The PDK used here is ASAP7 with modified .lib files: the timing, capacitance and power values were changed, while the .lef, .gds and wire RC files are unchanged. All results below are for the modified .lib, and differ from what the original PDK gives.

[config.mk]
export PLATFORM = asap7
export DESIGN_NAME = iterative_mdu
export DESIGN_NICKNAME = d
export VERILOG_FILES = /design/src/rtl/iterative_mdu.sv
export SDC_FILE = /design/constraint.sdc
export NUM_CORES = 1
export LEC_CHECK = 0
export BUFFER_PORTS_ARGS = -buffer_cell BUFx2_ASAP7_75t_R
export CAP_MARGIN = 15
export CORE_ASPECT_RATIO = 1.4
export CORE_MARGIN = 0.5
export CORE_UTILIZATION = 45
export CORNER = WC
export CTS_CLUSTER_DIAMETER = 25
export CTS_CLUSTER_SIZE = 10
export DETAILED_ROUTE_END_ITERATION = 10
export PLACE_DENSITY = 0.73
export SLEW_MARGIN = 15
export SYNTH_ARGS = -nofsm -noshare
export SYNTH_HDL_FRONTEND = slang
export SYNTH_SLANG_ARGS = --single-unit
export WC_NLDM_LIB_FILES = /design/modified/asap7sc7p5t_AO_RVT_SS_nldm_211120.lib /design/modified/asap7sc7p5t_INVBUF_RVT_SS_nldm_220122.lib /design/modified/asap7sc7p5t_OA_RVT_SS_nldm_211120.lib /design/modified/asap7sc7p5t_SIMPLE_RVT_SS_nldm_211120.lib /design/modified/asap7sc7p5t_SEQ_RVT_SS_nldm_220123.lib
[constraint.sdc]
# times in ps, capacitances in fF
create_clock -name clk -period 760 [get_ports clk]
set_clock_uncertainty 15 [all_clocks]
set_input_delay 114 -clock clk [delete_from_list [all_inputs] [get_ports clk]]
set_output_delay 114 -clock clk [all_outputs]
set_load 0.5 [all_outputs]
[src/rtl/iterative_mdu.sv]
// iterative_mdu: multi-cycle RV32M multiply/divide unit.
// Shift-add multiplier and restoring divider share one adder and one
// iteration counter. The core is frozen via stall_o while an op is running.
// Optional build macro MDU_EARLY_OUT_EN: divide-by-zero, signed overflow
// and multiply-by-zero skip CALC/FIX and finish straight from PREP.
//
// state  | meaning
// -------+------------------------------------------------------------
// IDLE   | waiting for start_i; operands and sign flags latched on start
// PREP   | clear accumulator/remainder/counter, flag special divides
// CALC   | one multiply or divide iteration per cycle, DATA_WIDTH cycles
// FIX    | sign correction and special-case overrides, load result_o
// DONE   | done_o high for one cycle, start_i ignored
module iterative_mdu #(
  parameter int DATA_WIDTH = 32
) (
  input  logic                  clk,
  input  logic                  reset,
  input  logic                  start_i,
  input  logic [2:0]            funct3_i,
  input  logic [DATA_WIDTH-1:0] rs1_data_i,
  input  logic [DATA_WIDTH-1:0] rs2_data_i,
  output logic                  busy_o,
  output logic                  stall_o,
  output logic                  done_o,
  output logic [DATA_WIDTH-1:0] result_o
);
  localparam int W  = DATA_WIDTH;
  localparam int CW = $clog2(W);
  localparam logic [W-1:0] MIN_NEG = {1'b1, {(W-1){1'b0}}};

  typedef enum logic [2:0] {S_IDLE, S_PREP, S_CALC, S_FIX, S_DONE} state_t;

  state_t          state_q;
  logic [2:0]      f3_q;
  logic            sgn1_q, sgn2_q;
  logic [W-1:0]    opa_q;     // multiplicand, or dividend shifting into quotient
  logic [W-1:0]    opb_q;     // multiplier (shifts right), or divisor
  logic [W-1:0]    rs1_q;     // raw rs1, the remainder for divide-by-zero
  logic [2*W-1:0]  acc_q;
  logic [W-1:0]    rem_q;
  logic [CW-1:0]   cnt_q;
  logic            div_zero_q, div_ovf_q;

  logic            sgn1_in, sgn2_in;
  logic [W-1:0]    mag1_in, mag2_in;
  logic            dz_c, ovf_c;
  logic [W+1:0]    add_a, add_b, add_sum;
  logic            add_sub;
  logic [2*W-1:0]  mul_prod;
  logic [W-1:0]    fix_res;

  // Sign flags and magnitudes of the incoming operands for the IDLE latch
  always_comb begin
    sgn1_in = rs1_data_i[W-1] & ((funct3_i == 3'b001) | (funct3_i == 3'b010) |
                                 (funct3_i == 3'b100) | (funct3_i == 3'b110));
    sgn2_in = rs2_data_i[W-1] & ((funct3_i == 3'b001) | (funct3_i == 3'b100) |
                                 (funct3_i == 3'b110));
    mag1_in = sgn1_in ? -rs1_data_i : rs1_data_i;
    mag2_in = sgn2_in ? -rs2_data_i : rs2_data_i;
  end

  // Special divide cases, judged from the latched magnitudes and signs
  always_comb begin
    dz_c  = f3_q[2] & (opb_q == '0);
    ovf_c = f3_q[2] & ~f3_q[0] & sgn1_q & sgn2_q &
            (opa_q == MIN_NEG) & (opb_q == W'(1));
  end

  // Shared adder: accumulate for multiply, trial-subtract for divide
  always_comb begin
    add_sub = f3_q[2];
    if (f3_q[2]) begin
      add_a = {1'b0, rem_q, opa_q[W-1]};
      add_b = {2'b00, opb_q};
    end else begin
      add_a = {2'b00, acc_q[2*W-1:W]};
      add_b = {2'b00, opa_q};
    end
    add_sum = add_a + (add_sub ? ~add_b : add_b) + {{(W+1){1'b0}}, add_sub};
  end

  // Final sign correction and special-case overrides
  always_comb begin
    mul_prod = (sgn1_q ^ sgn2_q) ? -acc_q : acc_q;
    fix_res  = '0;
    if (!f3_q[2]) begin
      fix_res = (f3_q[1:0] == 2'b00) ? mul_prod[W-1:0] : mul_prod[2*W-1:W];
    end else if (!f3_q[1]) begin
      if (div_zero_q)     fix_res = '1;
      else if (div_ovf_q) fix_res = MIN_NEG;
      else                fix_res = (sgn1_q ^ sgn2_q) ? -opa_q : opa_q;
    end else begin
      if (div_zero_q)     fix_res = rs1_q;
      else if (div_ovf_q) fix_res = '0;
      else                fix_res = sgn1_q ? -rem_q : rem_q;
    end
  end

`ifdef MDU_EARLY_OUT_EN
  logic         fast_c;
  logic [W-1:0] ovr_val;

  // Early-out detection and the result it finishes with
  always_comb begin
    fast_c  = dz_c | ovf_c | (~f3_q[2] & ((opa_q == '0) | (opb_q == '0)));
    ovr_val = '0;
    if (dz_c)       ovr_val = f3_q[1] ? rs1_q : '1;
    else if (ovf_c) ovr_val = f3_q[1] ? '0 : MIN_NEG;
  end
`endif

  // Freeze the core from the start request until DONE is entered
  assign stall_o = (start_i & (state_q == S_IDLE)) | (state_q == S_PREP) |
                   (state_q == S_CALC) | (state_q == S_FIX);

  // Sequencer and datapath registers
  always_ff @(posedge clk or negedge reset) begin
    if (!reset) begin
      state_q    <= S_IDLE;
      f3_q       <= '0;
      sgn1_q     <= 1'b0;
      sgn2_q     <= 1'b0;
      opa_q      <= '0;
      opb_q      <= '0;
      rs1_q      <= '0;
      acc_q      <= '0;
      rem_q      <= '0;
      cnt_q      <= '0;
      div_zero_q <= 1'b0;
      div_ovf_q  <= 1'b0;
      busy_o     <= 1'b0;
      done_o     <= 1'b0;
      result_o   <= '0;
    end else begin
      case (state_q)
        S_IDLE: begin
          if (start_i) begin
            state_q <= S_PREP;
            busy_o  <= 1'b1;
            f3_q    <= funct3_i;
            sgn1_q  <= sgn1_in;
            sgn2_q  <= sgn2_in;
            opa_q   <= mag1_in;
            opb_q   <= mag2_in;
            rs1_q   <= rs1_data_i;
          end
        end
        S_PREP: begin
          acc_q      <= '0;
          rem_q      <= '0;
          cnt_q      <= '0;
          div_zero_q <= dz_c;
          div_ovf_q  <= ovf_c;
`ifdef MDU_EARLY_OUT_EN
          if (fast_c) begin
            result_o <= ovr_val;
            done_o   <= 1'b1;
            state_q  <= S_DONE;
          end else begin
            state_q  <= S_CALC;
          end
`else
          state_q    <= S_CALC;
`endif
        end
        S_CALC: begin
          if (!f3_q[2]) begin
            if (opb_q[0]) acc_q <= {add_sum[W:0], acc_q[W-1:1]};
            else          acc_q <= {1'b0, acc_q[2*W-1:1]};
            opb_q <= {1'b0, opb_q[W-1:1]};
          end else if (!add_sum[W+1]) begin
            rem_q <= add_sum[W-1:0];
            opa_q <= {opa_q[W-2:0], 1'b1};
          end else begin
            rem_q <= {rem_q[W-2:0], opa_q[W-1]};
            opa_q <= {opa_q[W-2:0], 1'b0};
          end
          cnt_q <= cnt_q + CW'(1);
          if (cnt_q == CW'(W-1)) state_q <= S_FIX;
        end
        S_FIX: begin
          result_o <= fix_res;
          done_o   <= 1'b1;
          state_q  <= S_DONE;
        end
        S_DONE: begin
          done_o  <= 1'b0;
          busy_o  <= 1'b0;
          state_q <= S_IDLE;
        end
        default: begin
          done_o  <= 1'b0;
          busy_o  <= 1'b0;
          state_q <= S_IDLE;
        end
      endcase
    end
  end
endmodule
[asap7_excerpts/config.mk]
# Excerpt of asap7/config.mk
# The design's config.mk overrides what is set with ?=.
export DONT_USE_CELLS          = *x1p*_ASAP7* *xp*_ASAP7*
export DONT_USE_CELLS          += SDF* ICG*
export MIN_ROUTING_LAYER       ?= M2
export MIN_CLK_ROUTING_LAYER   ?= M4
export MAX_ROUTING_LAYER       ?= M7
[asap7_excerpts/tech.lef]
# Excerpt of asap7/lef/asap7_tech_1x_201209.lef
LAYER M2
  TYPE ROUTING ;
  DIRECTION HORIZONTAL ;
  WIDTH 0.018 ;
  PITCH 0.045 0.036 ;
END M2
LAYER M3
  TYPE ROUTING ;
  DIRECTION VERTICAL ;
  PITCH 0.036 ;
  WIDTH 0.018 ;
END M3
LAYER M4
  TYPE ROUTING ;
  DIRECTION HORIZONTAL ;
  PITCH 0.048 ;
  WIDTH 0.024 ;
END M4
LAYER M5
  TYPE ROUTING ;
  DIRECTION VERTICAL ;
  PITCH 0.048 ;
  WIDTH 0.024 ;
END M5
LAYER M6
  TYPE ROUTING ;
  DIRECTION HORIZONTAL ;
  PITCH 0.064 ;
  WIDTH 0.032 ;
END M6
LAYER M7
  TYPE ROUTING ;
  DIRECTION VERTICAL ;
  PITCH 0.064 ;
  WIDTH 0.032 ;
  TYPE ROUTING ;
  DIRECTION VERTICAL ;
END M7
# Excerpt of asap7/lef/asap7sc7p5t_28_R_1x_220121a.lef
SITE asap7sc7p5t
  CLASS CORE ;
  SIZE 0.054 BY 0.270 ;
END asap7sc7p5t
[asap7_excerpts/setRC.tcl]
# Excerpt of asap7/setRC.tcl
# kohm/um and fF/um, for estimates until the routed wires are extracted.
set_layer_rc -layer M2 -resistance 4.62311E-02 -capacitance 1.84542E-01
set_layer_rc -layer M3 -resistance 3.63251E-02 -capacitance 1.53955E-01
set_layer_rc -layer M4 -resistance 2.03083E-02 -capacitance 1.89434E-01
set_layer_rc -layer M5 -resistance 1.93005E-02 -capacitance 1.71593E-01
set_layer_rc -layer M6 -resistance 1.18619E-02 -capacitance 1.76146E-01
set_layer_rc -layer M7 -resistance 1.25311E-02 -capacitance 1.47030E-01
set_wire_rc -signal -resistance 3.23151E-02 -capacitance 1.73323E-01
set_wire_rc -clock -resistance 5.13971E-02 -capacitance 1.44549E-01
[asap7_excerpts/modified/cells.lib]
/* modified .lib: these are not the original PDK's values */
/* An excerpt, not the whole library; the values are the modified ones that the flow read. It holds,
   for a selection of cell families, the type with the most instances after synthesis of the first
   run. It also covers part of the worst setup path after layout of the first run. Some of that
   path's arcs have their delay table, with only the index points near the path's slews and loads.
   Of an arc's conditions, only those that set its delay on the path are kept. Further tables are
   examples, with their first few index points only. All files have the units and conditions of the
   first. Other cells, attributes and tables are omitted. */
/* /design/modified/asap7sc7p5t_AO_RVT_SS_nldm_211120.lib (modified) */
library (asap7sc7p5t_AO_RVT_SS_nldm_211120) {
  delay_model : table_lookup;
  capacitive_load_unit (1,ff);
  leakage_power_unit : "1pW";
  time_unit : "1ps";
  voltage_unit : "1V";
  nom_voltage : 0.63;
  lu_table_template (delay_template_7x7_x1) {
    variable_1 : input_net_transition;
    variable_2 : total_output_net_capacitance;
  }
  power_lut_template (power_template_7x7_x1) {
    variable_1 : input_transition_time;
    variable_2 : total_output_net_capacitance;
  }
  cell (AO21x1_ASAP7_75t_R) {
    area : 0.08748;
    leakage_power () {
      value : 3143.27;
    }
    pin (Y) {
      direction : output;
      function : "(A1 * A2) + (B)";
      internal_power () {
        related_pin : "B";
        when : "(!A1 * !A2)";
        rise_power (power_template_7x7_x1) {
          index_1 ("5, 10, 20");
          index_2 ("0.72, 1.44");
          values ( \
            "0.0858701, 0.088687", \
            "0.0833827, 0.0863087", \
            "0.0788094, 0.0813983" \
          );
        }
      }
    }
    pin (A1) {
      direction : input;
      capacitance : 0.612262;
    }
    pin (A2) {
      direction : input;
      capacitance : 0.62862;
    }
    pin (B) {
      direction : input;
      capacitance : 0.629678;
    }
  }
  cell (AOI21x1_ASAP7_75t_R) {
    area : 0.11664;
    pin (Y) {
      direction : output;
      function : "(!A1 * !B) + (!A2 * !B)";
      timing () {
        related_pin : "A2";
        timing_sense : negative_unate;
        timing_type : combinational;
        cell_rise (delay_template_7x7_x1) {
          index_1 ("20, 40, 80");
          index_2 ("0.72, 1.44");
          values ( \
            "18.2574, 22.7406", \
            "22.1568, 27.3513", \
            "27.434, 33.9101" \
          );
        }
      }
    }
    pin (A1) {
      direction : input;
      capacitance : 1.22505;
    }
    pin (A2) {
      direction : input;
      capacitance : 1.05357;
    }
    pin (B) {
      direction : input;
      capacitance : 1.26896;
    }
  }
}
/* /design/modified/asap7sc7p5t_INVBUF_RVT_SS_nldm_220122.lib (modified) */
library (asap7sc7p5t_INVBUF_RVT_SS_nldm_211120) {
  lu_table_template (delay_template_7x7_x1) {
    variable_1 : input_net_transition;
    variable_2 : total_output_net_capacitance;
  }
  cell (BUFx2_ASAP7_75t_R) {
    area : 0.0729;
    leakage_power () {
      value : 3752.94;
    }
    pin (Y) {
      direction : output;
      function : "A";
    }
    pin (A) {
      direction : input;
      capacitance : 0.501435;
    }
  }
  cell (BUFx5_ASAP7_75t_R) {
    area : 0.11664;
    pin (Y) {
      direction : output;
      function : "A";
      timing () {
        related_pin : "A";
        timing_sense : positive_unate;
        timing_type : combinational;
        cell_rise (delay_template_7x7_x1) {
          index_1 ("80, 160");
          index_2 ("11.52, 23.04, 46.08, 92.16");
          values ( \
            "50.8066, 62.4706, 85.193, 130.343", \
            "64.1543, 75.8821, 98.6571, 143.92" \
          );
        }
      }
    }
    pin (A) {
      direction : input;
      capacitance : 0.581639;
    }
  }
  cell (INVx1_ASAP7_75t_R) {
    area : 0.04374;
    leakage_power () {
      value : 1046.59;
    }
    pin (Y) {
      direction : output;
      function : "!A";
      timing () {
        related_pin : "A";
        timing_sense : negative_unate;
        timing_type : combinational;
        cell_rise (delay_template_7x7_x1) {
          index_1 ("5, 10, 20");
          index_2 ("0.72, 1.44, 2.88");
          values ( \
            "7.15394, 10.5288, 17.1927", \
            "8.42796, 11.8261, 18.4976", \
            "10.9512, 14.4207, 21.1072" \
          );
        }
      }
    }
    pin (A) {
      direction : input;
      capacitance : 0.601917;
    }
  }
}
/* /design/modified/asap7sc7p5t_OA_RVT_SS_nldm_211120.lib (modified) */
library (asap7sc7p5t_OA_RVT_SS_nldm_211120) {
  lu_table_template (delay_template_7x7_x1) {
    variable_1 : input_net_transition;
    variable_2 : total_output_net_capacitance;
  }
  cell (OA211x2_ASAP7_75t_R) {
    area : 0.11664;
    leakage_power () {
      value : 6375;
    }
    pin (Y) {
      direction : output;
      function : "(A1 * B * C) + (A2 * B * C)";
      timing () {
        related_pin : "A1";
        timing_sense : positive_unate;
        timing_type : combinational;
        cell_rise (delay_template_7x7_x1) {
          index_1 ("5, 10");
          index_2 ("1.44, 2.88, 5.76");
          values ( \
            "34.4288, 40.3661, 50.3047", \
            "35.6915, 41.6142, 51.5648" \
          );
        }
      }
    }
    pin (A1) {
      direction : input;
      capacitance : 0.357489;
    }
    pin (A2) {
      direction : input;
      capacitance : 0.380308;
    }
    pin (B) {
      direction : input;
      capacitance : 0.288304;
    }
    pin (C) {
      direction : input;
      capacitance : 0.296373;
    }
  }
}
/* /design/modified/asap7sc7p5t_SIMPLE_RVT_SS_nldm_211120.lib (modified) */
library (asap7sc7p5t_SIMPLE_RVT_SS_nldm_211120) {
  lu_table_template (delay_template_7x7_x1) {
    variable_1 : input_net_transition;
    variable_2 : total_output_net_capacitance;
  }
  power_lut_template (power_template_7x7_x1) {
    variable_1 : input_transition_time;
    variable_2 : total_output_net_capacitance;
  }
  cell (AND2x2_ASAP7_75t_R) {
    area : 0.08748;
    pin (Y) {
      direction : output;
      function : "(A * B)";
      timing () {
        related_pin : "A";
        timing_sense : positive_unate;
        timing_type : combinational;
        cell_rise (delay_template_7x7_x1) {
          index_1 ("40, 80, 160, 320");
          index_2 ("1.44, 2.88, 5.76");
          values ( \
            "26.448, 30.4168, 37.5186", \
            "31.7927, 35.9409, 43.1713", \
            "39.3721, 43.7097, 51.1046", \
            "49.3998, 54.1376, 61.8761" \
          );
        }
      }
    }
    pin (A) {
      direction : input;
      capacitance : 0.366947;
    }
    pin (B) {
      direction : input;
      capacitance : 0.402118;
    }
  }
  cell (AND3x1_ASAP7_75t_R) {
    area : 0.08748;
    leakage_power () {
      value : 2337.09;
    }
    pin (Y) {
      direction : output;
      function : "(A * B * C)";
    }
    pin (A) {
      direction : input;
      capacitance : 0.449908;
    }
    pin (B) {
      direction : input;
      capacitance : 0.419129;
    }
    pin (C) {
      direction : input;
      capacitance : 0.418481;
    }
  }
  cell (MAJx2_ASAP7_75t_R) {
    area : 0.13122;
    leakage_power () {
      value : 5246.77;
    }
    pin (Y) {
      direction : output;
      function : "(A * B) + (A * C) + (B * C)";
      timing () {
        related_pin : "C";
        timing_sense : positive_unate;
        timing_type : combinational;
        when : "(!A * B)";
        cell_fall (delay_template_7x7_x1) {
          index_1 ("10, 20, 40, 80");
          index_2 ("1.44, 2.88, 5.76");
          values ( \
            "37.4865, 42.2875, 50.0957", \
            "40.1097, 44.898, 52.7207", \
            "44.8027, 49.5825, 57.3801", \
            "52.543, 57.4837, 65.4126" \
          );
        }
      }
    }
    pin (A) {
      direction : input;
      capacitance : 0.472498;
    }
    pin (B) {
      direction : input;
      capacitance : 0.889296;
    }
    pin (C) {
      direction : input;
      capacitance : 0.750228;
    }
  }
  cell (NAND2x1_ASAP7_75t_R) {
    area : 0.08748;
    leakage_power () {
      value : 1948.01;
    }
    pin (Y) {
      direction : output;
      function : "(!A) + (!B)";
      timing () {
        related_pin : "A";
        timing_sense : negative_unate;
        timing_type : combinational;
        cell_rise (delay_template_7x7_x1) {
          index_1 ("5, 10, 20");
          index_2 ("0.72, 1.44");
          values ( \
            "11.775, 15.5087", \
            "13.0684, 16.8342", \
            "15.8513, 19.5942" \
          );
        }
      }
    }
    pin (A) {
      direction : input;
      capacitance : 0.813911;
    }
    pin (B) {
      direction : input;
      capacitance : 0.813511;
    }
  }
  cell (NOR2x1_ASAP7_75t_R) {
    area : 0.08748;
    leakage_power () {
      value : 1785.34;
    }
    pin (Y) {
      direction : output;
      function : "(!A * !B)";
      timing () {
        related_pin : "A";
        timing_sense : negative_unate;
        timing_type : combinational;
        cell_fall (delay_template_7x7_x1) {
          index_1 ("40, 80");
          index_2 ("0.72, 1.44, 2.88");
          values ( \
            "15.8513, 18.9911, 24.0933", \
            "21.8301, 26.0501, 32.9615" \
          );
        }
      }
    }
    pin (A) {
      direction : input;
      capacitance : 0.846185;
    }
    pin (B) {
      direction : input;
      capacitance : 0.860089;
    }
  }
  cell (OR2x2_ASAP7_75t_R) {
    area : 0.08748;
    pin (Y) {
      direction : output;
      function : "(A) + (B)";
      timing () {
        related_pin : "A";
        timing_sense : positive_unate;
        timing_type : combinational;
        cell_rise (delay_template_7x7_x1) {
          index_1 ("80, 160, 320");
          index_2 ("1.44, 2.88");
          values ( \
            "36.3805, 40.3111", \
            "47.8678, 52.0638", \
            "63.8526, 68.5686" \
          );
        }
      }
    }
    pin (A) {
      direction : input;
      capacitance : 0.539259;
    }
    pin (B) {
      direction : input;
      capacitance : 0.554976;
    }
  }
  cell (OR3x1_ASAP7_75t_R) {
    area : 0.08748;
    leakage_power () {
      value : 2932.25;
    }
    pin (Y) {
      direction : output;
      function : "(A) + (B) + (C)";
    }
    pin (A) {
      direction : input;
      capacitance : 0.626064;
    }
    pin (B) {
      direction : input;
      capacitance : 0.582429;
    }
    pin (C) {
      direction : input;
      capacitance : 0.583023;
    }
  }
  cell (TIEHIx1_ASAP7_75t_R) {
    area : 0.04374;
    leakage_power () {
      value : 1.77178;
    }
    pin (H) {
      direction : output;
      function : "1";
    }
  }
  cell (XNOR2x2_ASAP7_75t_R) {
    area : 0.16038;
    leakage_power () {
      value : 7511.11;
    }
    pin (Y) {
      direction : output;
      function : "(A * B) + (!A * !B)";
      timing () {
        related_pin : "A";
        timing_sense : positive_unate;
        timing_type : combinational;
        when : "B";
        cell_rise (delay_template_7x7_x1) {
          index_1 ("5, 10");
          index_2 ("1.44, 2.88");
          values ( \
            "30.9369, 36.6463", \
            "32.2208, 37.9322" \
          );
        }
      }
      internal_power () {
        related_pin : "B";
        when : "!A";
        rise_power (power_template_7x7_x1) {
          index_1 ("5, 10, 20");
          index_2 ("1.44, 2.88");
          values ( \
            "0.250498, 0.254072", \
            "0.248206, 0.251704", \
            "0.245944, 0.249464" \
          );
        }
      }
    }
    pin (A) {
      direction : input;
      capacitance : 0.920235;
    }
    pin (B) {
      direction : input;
      capacitance : 0.875967;
    }
  }
}
/* /design/modified/asap7sc7p5t_SEQ_RVT_SS_nldm_220123.lib (modified) */
library (asap7sc7p5t_SEQ_RVT_SS_nldm_220123) {
  lu_table_template (delay_template_7x7) {
    variable_1 : input_net_transition;
    variable_2 : total_output_net_capacitance;
  }
  power_lut_template (passive_power_template_7x1) {
    variable_1 : input_transition_time;
  }
  cell (DFFASRHQNx1_ASAP7_75t_R) {
    area : 0.37908;
    leakage_power () {
      value : 5526.06;
    }
    pin (QN) {
      direction : output;
      function : "IQN";
      timing () {
        related_pin : "CLK";
        timing_sense : non_unate;
        timing_type : rising_edge;
        cell_rise (delay_template_7x7) {
          index_1 ("10, 20, 40");
          index_2 ("5.76, 11.52");
          values ( \
            "90.8932, 119.99", \
            "93.6893, 122.783", \
            "98.8845, 128.025" \
          );
        }
      }
    }
    pin (CLK) {
      direction : input;
      capacitance : 0.529458;
      internal_power () {
        when : "(!D * !RESETN * !SETN * !QN)";
        rise_power (passive_power_template_7x1) {
          index_1 ("5, 10");
          values ( \
            "0.146465, 0.14538" \
          );
        }
      }
    }
    pin (D) {
      direction : input;
      capacitance : 0.643929;
    }
    pin (RESETN) {
      direction : input;
      capacitance : 0.858911;
    }
    pin (SETN) {
      direction : input;
      capacitance : 1.25222;
    }
    ff (IQN,IQNN) {
      clear : "!SETN";
      clocked_on : "CLK";
      next_state : "!D";
      preset : "!RESETN";
    }
  }
}
(results with the modified .lib)
### Cells and area after synthesis of the first run, for the excerpt's cell types

Instances and area
* AO21x1: number 349, area of all instances 30.531 um^2
* DFFASRHQNx1: number 241, area of all instances 91.358 um^2
* BUFx2: number 216, area of all instances 15.746 um^2
* INVx1: number 189, area of all instances 8.267 um^2
* OR3x1: number 160, area of all instances 13.997 um^2
* XNOR2x2: number 147, area of all instances 23.576 um^2
* NOR2x1: number 146, area of all instances 12.772 um^2
* AND3x1: number 124, area of all instances 10.848 um^2
* NAND2x1: number 122, area of all instances 10.673 um^2
* AND2x2: number 112, area of all instances 9.798 um^2
* OA211x2: number 95, area of all instances 11.081 um^2
* OR2x2: number 40, area of all instances 3.499 um^2
* MAJx2: number 34, area of all instances 4.461 um^2
* AOI21x1: number 28, area of all instances 3.266 um^2
* TIEHIx1: number 1, area of all instances 0.044 um^2
* types not in the excerpt (23): number 482, area of all instances 62.242 um^2
* total: number 2486, area of all instances 312.158 um^2

### Slew, load and delay along the final worst setup path of the first run

Loads are pin plus wire capacitance. Wire resistance can move a delay away from a plain table lookup.

* path type: reg-to-reg
* clock arrival at the launching flip-flop: 110.3 ps

Arcs
* DFFASRHQNx1: timing arc CLK -> QN, edges rise -> rise, input wire delay 0.0 ps, slew at the input 14.2 ps, fanout 8, load capacitance 6.20 fF, arc delay 94.1 ps, output arrival 204.4 ps
* BUFx5: timing arc A -> Y, edges rise -> rise, input wire delay 0.5 ps, slew at the input 82.0 ps, fanout 59, load capacitance 43.40 fF, arc delay 72.2 ps, output arrival 277.0 ps
* AND2x2: timing arc A -> Y, edges rise -> rise, input wire delay 19.8 ps, slew at the input 126.1 ps, fanout 1, load capacitance 0.69 fF, arc delay 33.9 ps, output arrival 330.8 ps
* AO21x1: timing arc B -> Y, edges rise -> rise, input wire delay 0.1 ps, slew at the input 11.7 ps, fanout 5, load capacitance 4.25 fF, arc delay 43.7 ps, output arrival 374.5 ps
* NOR2x1: timing arc A -> Y, edges rise -> fall, input wire delay 0.4 ps, slew at the input 66.6 ps, fanout 2, load capacitance 2.61 fF, arc delay 28.7 ps, output arrival 403.6 ps
* MAJx2: timing arc C -> Y, edges fall -> fall, input wire delay 0.3 ps, slew at the input 30.1 ps, fanout 3, load capacitance 3.16 fF, arc delay 47.9 ps, output arrival 451.9 ps
* AO21x1: timing arc A2 -> Y, edges fall -> fall, input wire delay 0.2 ps, slew at the input 24.8 ps, fanout 1, load capacitance 0.72 fF, arc delay 33.0 ps, output arrival 485.1 ps
* AO221x1: timing arc B1 -> Y, edges fall -> fall, input wire delay 0.1 ps, slew at the input 14.7 ps, fanout 1, load capacitance 0.72 fF, arc delay 42.2 ps, output arrival 527.4 ps
* AO21x1: timing arc B -> Y, edges fall -> fall, input wire delay 0.1 ps, slew at the input 18.3 ps, fanout 3, load capacitance 3.02 fF, arc delay 46.1 ps, output arrival 573.5 ps
* AO21x2: timing arc A1 -> Y, edges fall -> fall, input wire delay 0.6 ps, slew at the input 37.5 ps, fanout 4, load capacitance 4.07 fF, arc delay 53.7 ps, output arrival 627.8 ps
* AOI21x1: timing arc A2 -> Y, edges fall -> rise, input wire delay 0.3 ps, slew at the input 30.8 ps, fanout 2, load capacitance 1.29 fF, arc delay 24.2 ps, output arrival 652.3 ps
* BUFx3: timing arc A -> Y, edges rise -> rise, input wire delay 0.1 ps, slew at the input 34.0 ps, fanout 26, load capacitance 22.33 fF, arc delay 56.0 ps, output arrival 708.4 ps
* OR2x2: timing arc A -> Y, edges rise -> rise, input wire delay 5.7 ps, slew at the input 93.4 ps, fanout 1, load capacitance 0.61 fF, arc delay 36.0 ps, output arrival 750.1 ps
* AO32x1: timing arc A3 -> Y, edges rise -> rise, input wire delay 0.0 ps, slew at the input 10.8 ps, fanout 1, load capacitance 0.70 fF, arc delay 33.5 ps, output arrival 783.7 ps

* arrival time: 783.7 ps
* data required time: 815.0 ps
* path slack: 31.3 ps

(results with the modified .lib)
==> run metrics, run 1 <==
status=finished, final reports clean; CTS tree=done; crit-path max FO=approximately 60; Setup CP Type=reg -> reg; Die W=around 23 um; via/cell ratio=around 8.5; core area=~690 sq um; placed insts=2893; Hold Path Class=in -> async; worst relative slew slack=0.215; Die Area=about 750 sq um; RSZ-0062 raised after global routing=false; worst-margin pin slew=~250 ps; ys flop type=DFFASRHQNx1; Setup WS pre-CTS=approximately 57 ps; mapped cell area=between 300 and 400 sq um; crit share post-route=0.959; area occupied by multi-input gates=197 sq um; clk slew on worst S/H paths=about 14 ps; DRC Markers=0; sequential share of the synthesized area=0.293; vias=~25000; Syn Inst Count=roughly 2500; first-pass GRT wire length=12700 um; PwrDens=7960 nW/um^2; required time of the critical path=between 800 and 900 ps; largest net degree at the start of global routing=between 70 and 80; asr flop ratio synth=1.00; GRT Util Overall=0.137; Unique masters post-synth=38; register area=just over 90 sq um; flip-flop and latch count after synthesis=241; DRT Pass-1 Iters=6; IO Count=105; Min Hold Slack=approximately 6.3 ps; CTS root buf=BUFx8; clock buffer depth=3; gp weighted congestion=about 0.64; Setup Fix Bufs, Post-CTS=0; Post-DRT Antenna Nets=0; synthesis-to-finish area growth=7.36%; Iter 0 DRT Violations=between 700 and 800; commonest cells after routing, fill and taps aside=AO21x1, DFFASRHQNx1, TIEHIx1; Port Buffers=approximately 100; layout filler cell count=between 3000 and 4000; mean area per synthesized cell=0.126 sq um; Final WS setup=31.3 ps; critical path launch point type=flip-flop; Cell Rows=~120; post-DP HPWL=roughly 6700 um; P_leak=6840 nW; final net count=approximately 2800; drt total wl=approximately 8700 um; Hold-fix buffers, CTS=0; worst path arrival time=784 ps; Synth Warn #=1; Final Non-Filler Cells=2926; CTS resizes=0; most common cell after layout, fill and taps aside=AO21x1; Initial Util=0.453; R2R Setup Slk=31 ps; Final Setup Violations=0; share of layout cells above drive strength 1=0.301; WL per Instance=2.98 um; cts bufs inserted=28; Final Max Tran Viols=0; count of final hold-check violations=0; Die Span Y=32.2 um; max-cap viol count=0; Skew-Pair Late Insertion Delay=about 120 ps; maximum VDD drop=about 0.0031 V; Ant. Diodes=0; H-tree depth=1; setup TNS=0 ps; Max Freq=1.37 GHz; Crit. End Element=flip-flop; Period minus WS final=between 700 and 800 ps; vias in the first global route=21900; clk sinks=between 200 and 250; grt total ovfl=0
-- registers in the layout (all words and copies together), names as in the netlist, 3 cells and up --
name	flops
acc_q	64
opa_q	32
opb_q	32
rem_q	32
result_o	32
rs1_q	32
cnt_q	5
f3_q	3
state_q	3
-- power breakdown --
part / internal [mW] / total, mW / switching, mW / leakage, nW
clock: 0.169 / 0.309 / 0.140 / 389
combinational: 0.847 / 1.88 / 1.03 / 5720
sequential: 0.298 / 0.478 / 0.179 / 735
-- layer usage --
metal | track usage | wire (um) | vias up
M6 | 0.000172 | 0 | 2
M7 | 0.00200 | 15 | -
M5 | 0.0496 | 476 | 2
M4 | 0.0257 | 960 | 242
M3 | 0.306 | 4650 | 2019
M2 | 0.281 | 2610 | 13800
M1 | - | - | 8818
-- synthesized netlist by cell type, types with 94 or more instances --
cell type | count | area (sq um)
AO21x1 | 349 | 30.5
DFFASRHQNx1 | 241 | 91.4
BUFx2 | 216 | 15.7
INVx1 | 189 | 8.27
OR3x1 | 160 | 14.0
XNOR2x2 | 147 | 23.6
NOR2x1 | 146 | 12.8
AND3x1 | 124 | 10.8
NAND2x1 | 122 | 10.7
AND2x2 | 112 | 9.80
OA211x2 | 95 | 11.1
OA21x2 | 94 | 9.59
-- critical path, cell delays in order (launching register included) --
cell and delay (ps):
DFFASRHQNx1 94, BUFx5 72, AND2x2 34, AO21x1 44, NOR2x1 29, MAJx2 48, AO21x1 33, AO221x1 42
AO21x1 46, AO21x2 54, AOI21x1 24, BUFx3 56, OR2x2 36, AO32x1 34
-- logic make-up (layout without fill, tap and decap cells) --
group,count (synthesis),in the layout,share of synthesized area
simple gates,788,788,0.227
compound gates,780,780,0.267
buf+inv,406,376,0.0772
flops,241,241,0.293
xor+xnor,234,234,0.120
fa+ha+maj,36,36,0.0156
other cells,1,241,0.000140
-- through the flow --
| stage | cell area [sq um] | util | power [mW] |
|---|---|---|---|
| after floorplan | 323 | - | 2.04 |
| after global placement | 325 | 0.472 | 2.30 |
| after detailed placement | 325 | 0.472 | 2.32 |
| after CTS | 335 | 0.486 | 2.63 |
| after global routing | 335 | 0.486 | 2.75 |
| final | 335 | 0.486 | 2.67 |
-- path summary, 6_finish.rpt --
kind / from / endpoint / depth (start not counted)
max: f3_q[2] / rem_q[10] / 13
min: reset / result_o[12] / 1
max reg2reg: f3_q[2] / rem_q[10] / 13
min reg2reg: result_o[16] / result_o[16] / 1
max in group asynchronous: reset / rem_q[20] / 2
min in group clk: rs1_data_i[9] / rs1_q[9] / 2
-- layout make-up --
cell class	count	area share
Inverter	189	0.0248
Sequential cell	241	0.273
Tie cell	241	0.0315
Tap cell	230	0.0200
Timing Repair Buffer	156	0.0358
Clock buffer	29	0.0258
Clock inverter	2	0.00270
Multi-Input combinational cell	1838	0.587
No activity file was read; power rests on OpenSTA's default activity.
==> inputs of run 2 (changes only) <==
--- a/config.mk
+++ b/config.mk
@@ -5,8 +5,9 @@
 export SDC_FILE = /design/constraint.sdc
 export NUM_CORES = 1
 export LEC_CHECK = 0
+export ABC_AREA = 1
 export BUFFER_PORTS_ARGS = -buffer_cell BUFx2_ASAP7_75t_R
-export CAP_MARGIN = 15
+export CAP_MARGIN = 20
 export CORE_ASPECT_RATIO = 1.4
 export CORE_MARGIN = 0.5
 export CORE_UTILIZATION = 45
==> constraint.sdc (replaced) <==
# times in ps, capacitances in fF
create_clock -name clk -period 760 [get_ports clk]
set_clock_uncertainty 15 [all_clocks]
set_input_delay 114 -clock clk [delete_from_list [all_inputs] [get_ports clk]]
set_output_delay 114 -clock clk [all_outputs]
set_load 10 [all_outputs]
(results with the modified .lib)
==> run 2 against run 1 <==
  * Clock power hardly changed
  * Global-route usage is 0.89 points lower
  * Flip-flop and latch count stayed put
  * Via count is 13% higher
  * Sequential share of layout area is 3.6 points lower
  * Wire length is 6.6% higher
  * Sequential power is 4% lower
  * Combinational power is 19% higher
  * Count of clock-buffer cells in the layout stayed put
  * First-iteration DRC count is 40% lower
  * Critical path type unchanged
==> run metrics, run 2 <==
status=finished, final reports clean; clk slew on worst S/H paths=15 ps; fin util=0.482; PwrDens=approximately 7800 nW/um^2; top cells by area, synth=DFFASRHQNx1, NOR2x1, OAI21x1; Largest Register=acc_q; P_leak=~7400 nW; maximum VDD drop=0.00315 V; crit share post-route=0.848; grt total ovfl=0; area leader, netlist=DFFASRHQNx1; largest net degree at the start of global routing=96; WL per Instance=2.53 um; synthesis-to-finish area growth=6.62%; Post-DRT Antenna Nets=0; CTS root buf=BUFx8; flip-flop and latch count after synthesis=between 200 and 250; Ant. Diodes=0; drt total wl=9290 um; mean area per synthesized cell=0.114 sq um; commonest cells after routing, fill and taps aside=NOR2x1, INVx1, OAI21x1; asr flop ratio synth=1.00; Worst path top cell family by delay=simple AND/OR/NAND/NOR gates; area occupied by multi-input gates=237 sq um; via/cell ratio=~7.7; Final Non-Filler Cells=3666; Setup Fix Bufs, Post-CTS=0; Skew-Pair Late Insertion Delay=around 110 ps; Die Area=between 800 and 900 sq um; sequential share of the synthesized area=0.252; layout filler cell count=roughly 4400; register area=91.4 sq um; RSZ-0062 raised after global routing=false; Hold Path Class=in -> async; Iter 0 DRT Violations=470; share of layout cells above drive strength 1=0.149; most common cell after layout, fill and taps aside=NOR2x1; max FFs per register=64; worst path arrival time=between 700 and 800 ps; vias in the first global route=24800; Max Freq=around 1.6 GHz; Setup CP Type=reg -> reg; placed insts=roughly 3600; final net count=about 3500; Die Span Y=34.6 um; max-cap viol count=0; ys flop type=DFFASRHQNx1; worst relative slew slack=0.191; Commonest cells post-synth=NOR2x1, INVx1, OAI21x1; most common cell in the netlist=NOR2x1; Syn Inst Count=between 3000 and 4000; count of final hold-check violations=0; Die W=around 25 um; CTS tree=done; post-synth top area share=0.252; H-tree depth=1; DP Area=376 sq um; Critical-path top delay cell=BUFx5; Final Max Tran Viols=0; Crit. End Element=flip-flop; crit-path max FO=64; critical path launch point type=flip-flop; Unique masters post-synth=42; worst-margin pin slew=approximately 260 ps; Final Setup Violations=0; core area=between 800 and 900 sq um; worst-path cell chain=BUFx5 -> NOR2x1 -> AOI21x1 -> INVx1 -> NOR2x1 -> NOR2x1 -> INVx1 -> NOR2x1 -> INVx1 -> NOR2x1 -> NAND2x1 -> AND2x2 -> NOR2x1 -> NOR2x2 -> INVx1 -> NOR3x2 -> OAI21x1 -> OAI21x1; first-pass GRT wire length=around 14000 um; Crit path buffers/inverters=5; IO Count=105; required time of the critical path=817 ps; Synth Warn #=1; cts bufs inserted=28; DRC Markers=0; Period minus WS final=644 ps; setup TNS=0 ps; Max stage delay on crit path=slightly below 90 ps; clk sinks=between 200 and 250; Cell Rows=between 100 and 150; vias=roughly 28000; Initial Util=0.452; post-DP HPWL=around 7400 um; GRT Util Overall=0.128; CP most frequent cell=NOR2x1; DRT Pass-1 Iters=4; Port Buffers=~100; mapped cell area=between 300 and 400 sq um; clock buffer depth=3; gp weighted congestion=roughly 0.64; Design Area, Final=roughly 390 sq um
[run 2: layout make-up]
class | instances | share of cell area
clock buffers | 29 | 0.0224
clock inverters | 2 | 0.00234
inverters | 428 | 0.0489
multi-input cells | 2336 | 0.615
flip-flops and latches | 241 | 0.237
well taps | 248 | 0.0187
tie cells | 241 | 0.0273
repair buffers | 141 | 0.0285
[run 2: worst register-to-register path, delay by kind of cell, from the launching register on]
family                 cells  stage delay, ps
buffers and inverters      5             149
and+or+nand+nor           10             266
AOI/OAI and AO/OA          3              95
DFF                        1              82
[run 2: through the flow]
step	setup slack (ps)	total power [mW]	hold slack, ps
after floorplan	178	2.36	44.9
after global routing	94.5	3.11	13.4
after global placement	150	2.64	52.2
after CTS	129	2.97	14.4
final	116	3.00	12.9
after detailed placement	139	2.66	53.3
[run 2: layer usage]
| layer | track usage | routed length, um | up-vias |
|---|---|---|---|
| M2 | 0.289 | 3100 | 15600 |
| M3 | 0.282 | 4890 | 1790 |
| M1 | - | - | 10600 |
| M5 | 0.0266 | 280 | 2 |
| M4 | 0.0208 | 1020 | 181 |
| M7 | 0 | 0 | - |
| M6 | 0 | 0 | 0 |
[run 2: worst paths after layout]
| kind | startpoint | end | slack, ps | cells after the start |
|---|---|---|---|---|
| max | f3_q[2] | rem_q[11] | 116 | 18 |
| min | reset | cnt_q[4] | 13 | 2 |
| max reg2reg | f3_q[2] | rem_q[11] | 116 | 18 |
| min reg2reg | result_o[8] | result_o[8] | 51 | 1 |
| max in group asynchronous | reset | acc_q[27] | 503 | 3 |
| min in group clk | rs1_data_i[19] | rs1_q[19] | 22 | 2 |
[run 2: kinds of logic (layout without fill, tap and decap cells)]
group                    after synthesis  after routing  share of synthesized area
buffers and inverters                599            600                     0.0917
AND/OR/NAND/NOR                     1423           1423                      0.372
adder cells (fa/ha/maj)                4              4                    0.00185
AO/OA/AOI/OAI                        858            858                      0.259
XOR/XNOR                              51             51                     0.0226
other                                  1            241                   0.000121
flip-flops                           241            241                      0.252
[run 2: power by group]
group / switching, mW / internal (mW)
sequential: 0.166 / 0.294
clock: 0.139 / 0.169
combinational: 1.46 / 0.763
[run 2: repair_timing]
| action | 4_1_cts | 5_1_grt |
|---|---|---|
| hold buffers | 1 | 0 |
| endpoints found under the hold margin | 1 | 0 |
| resized for setup | 0 | 0 |
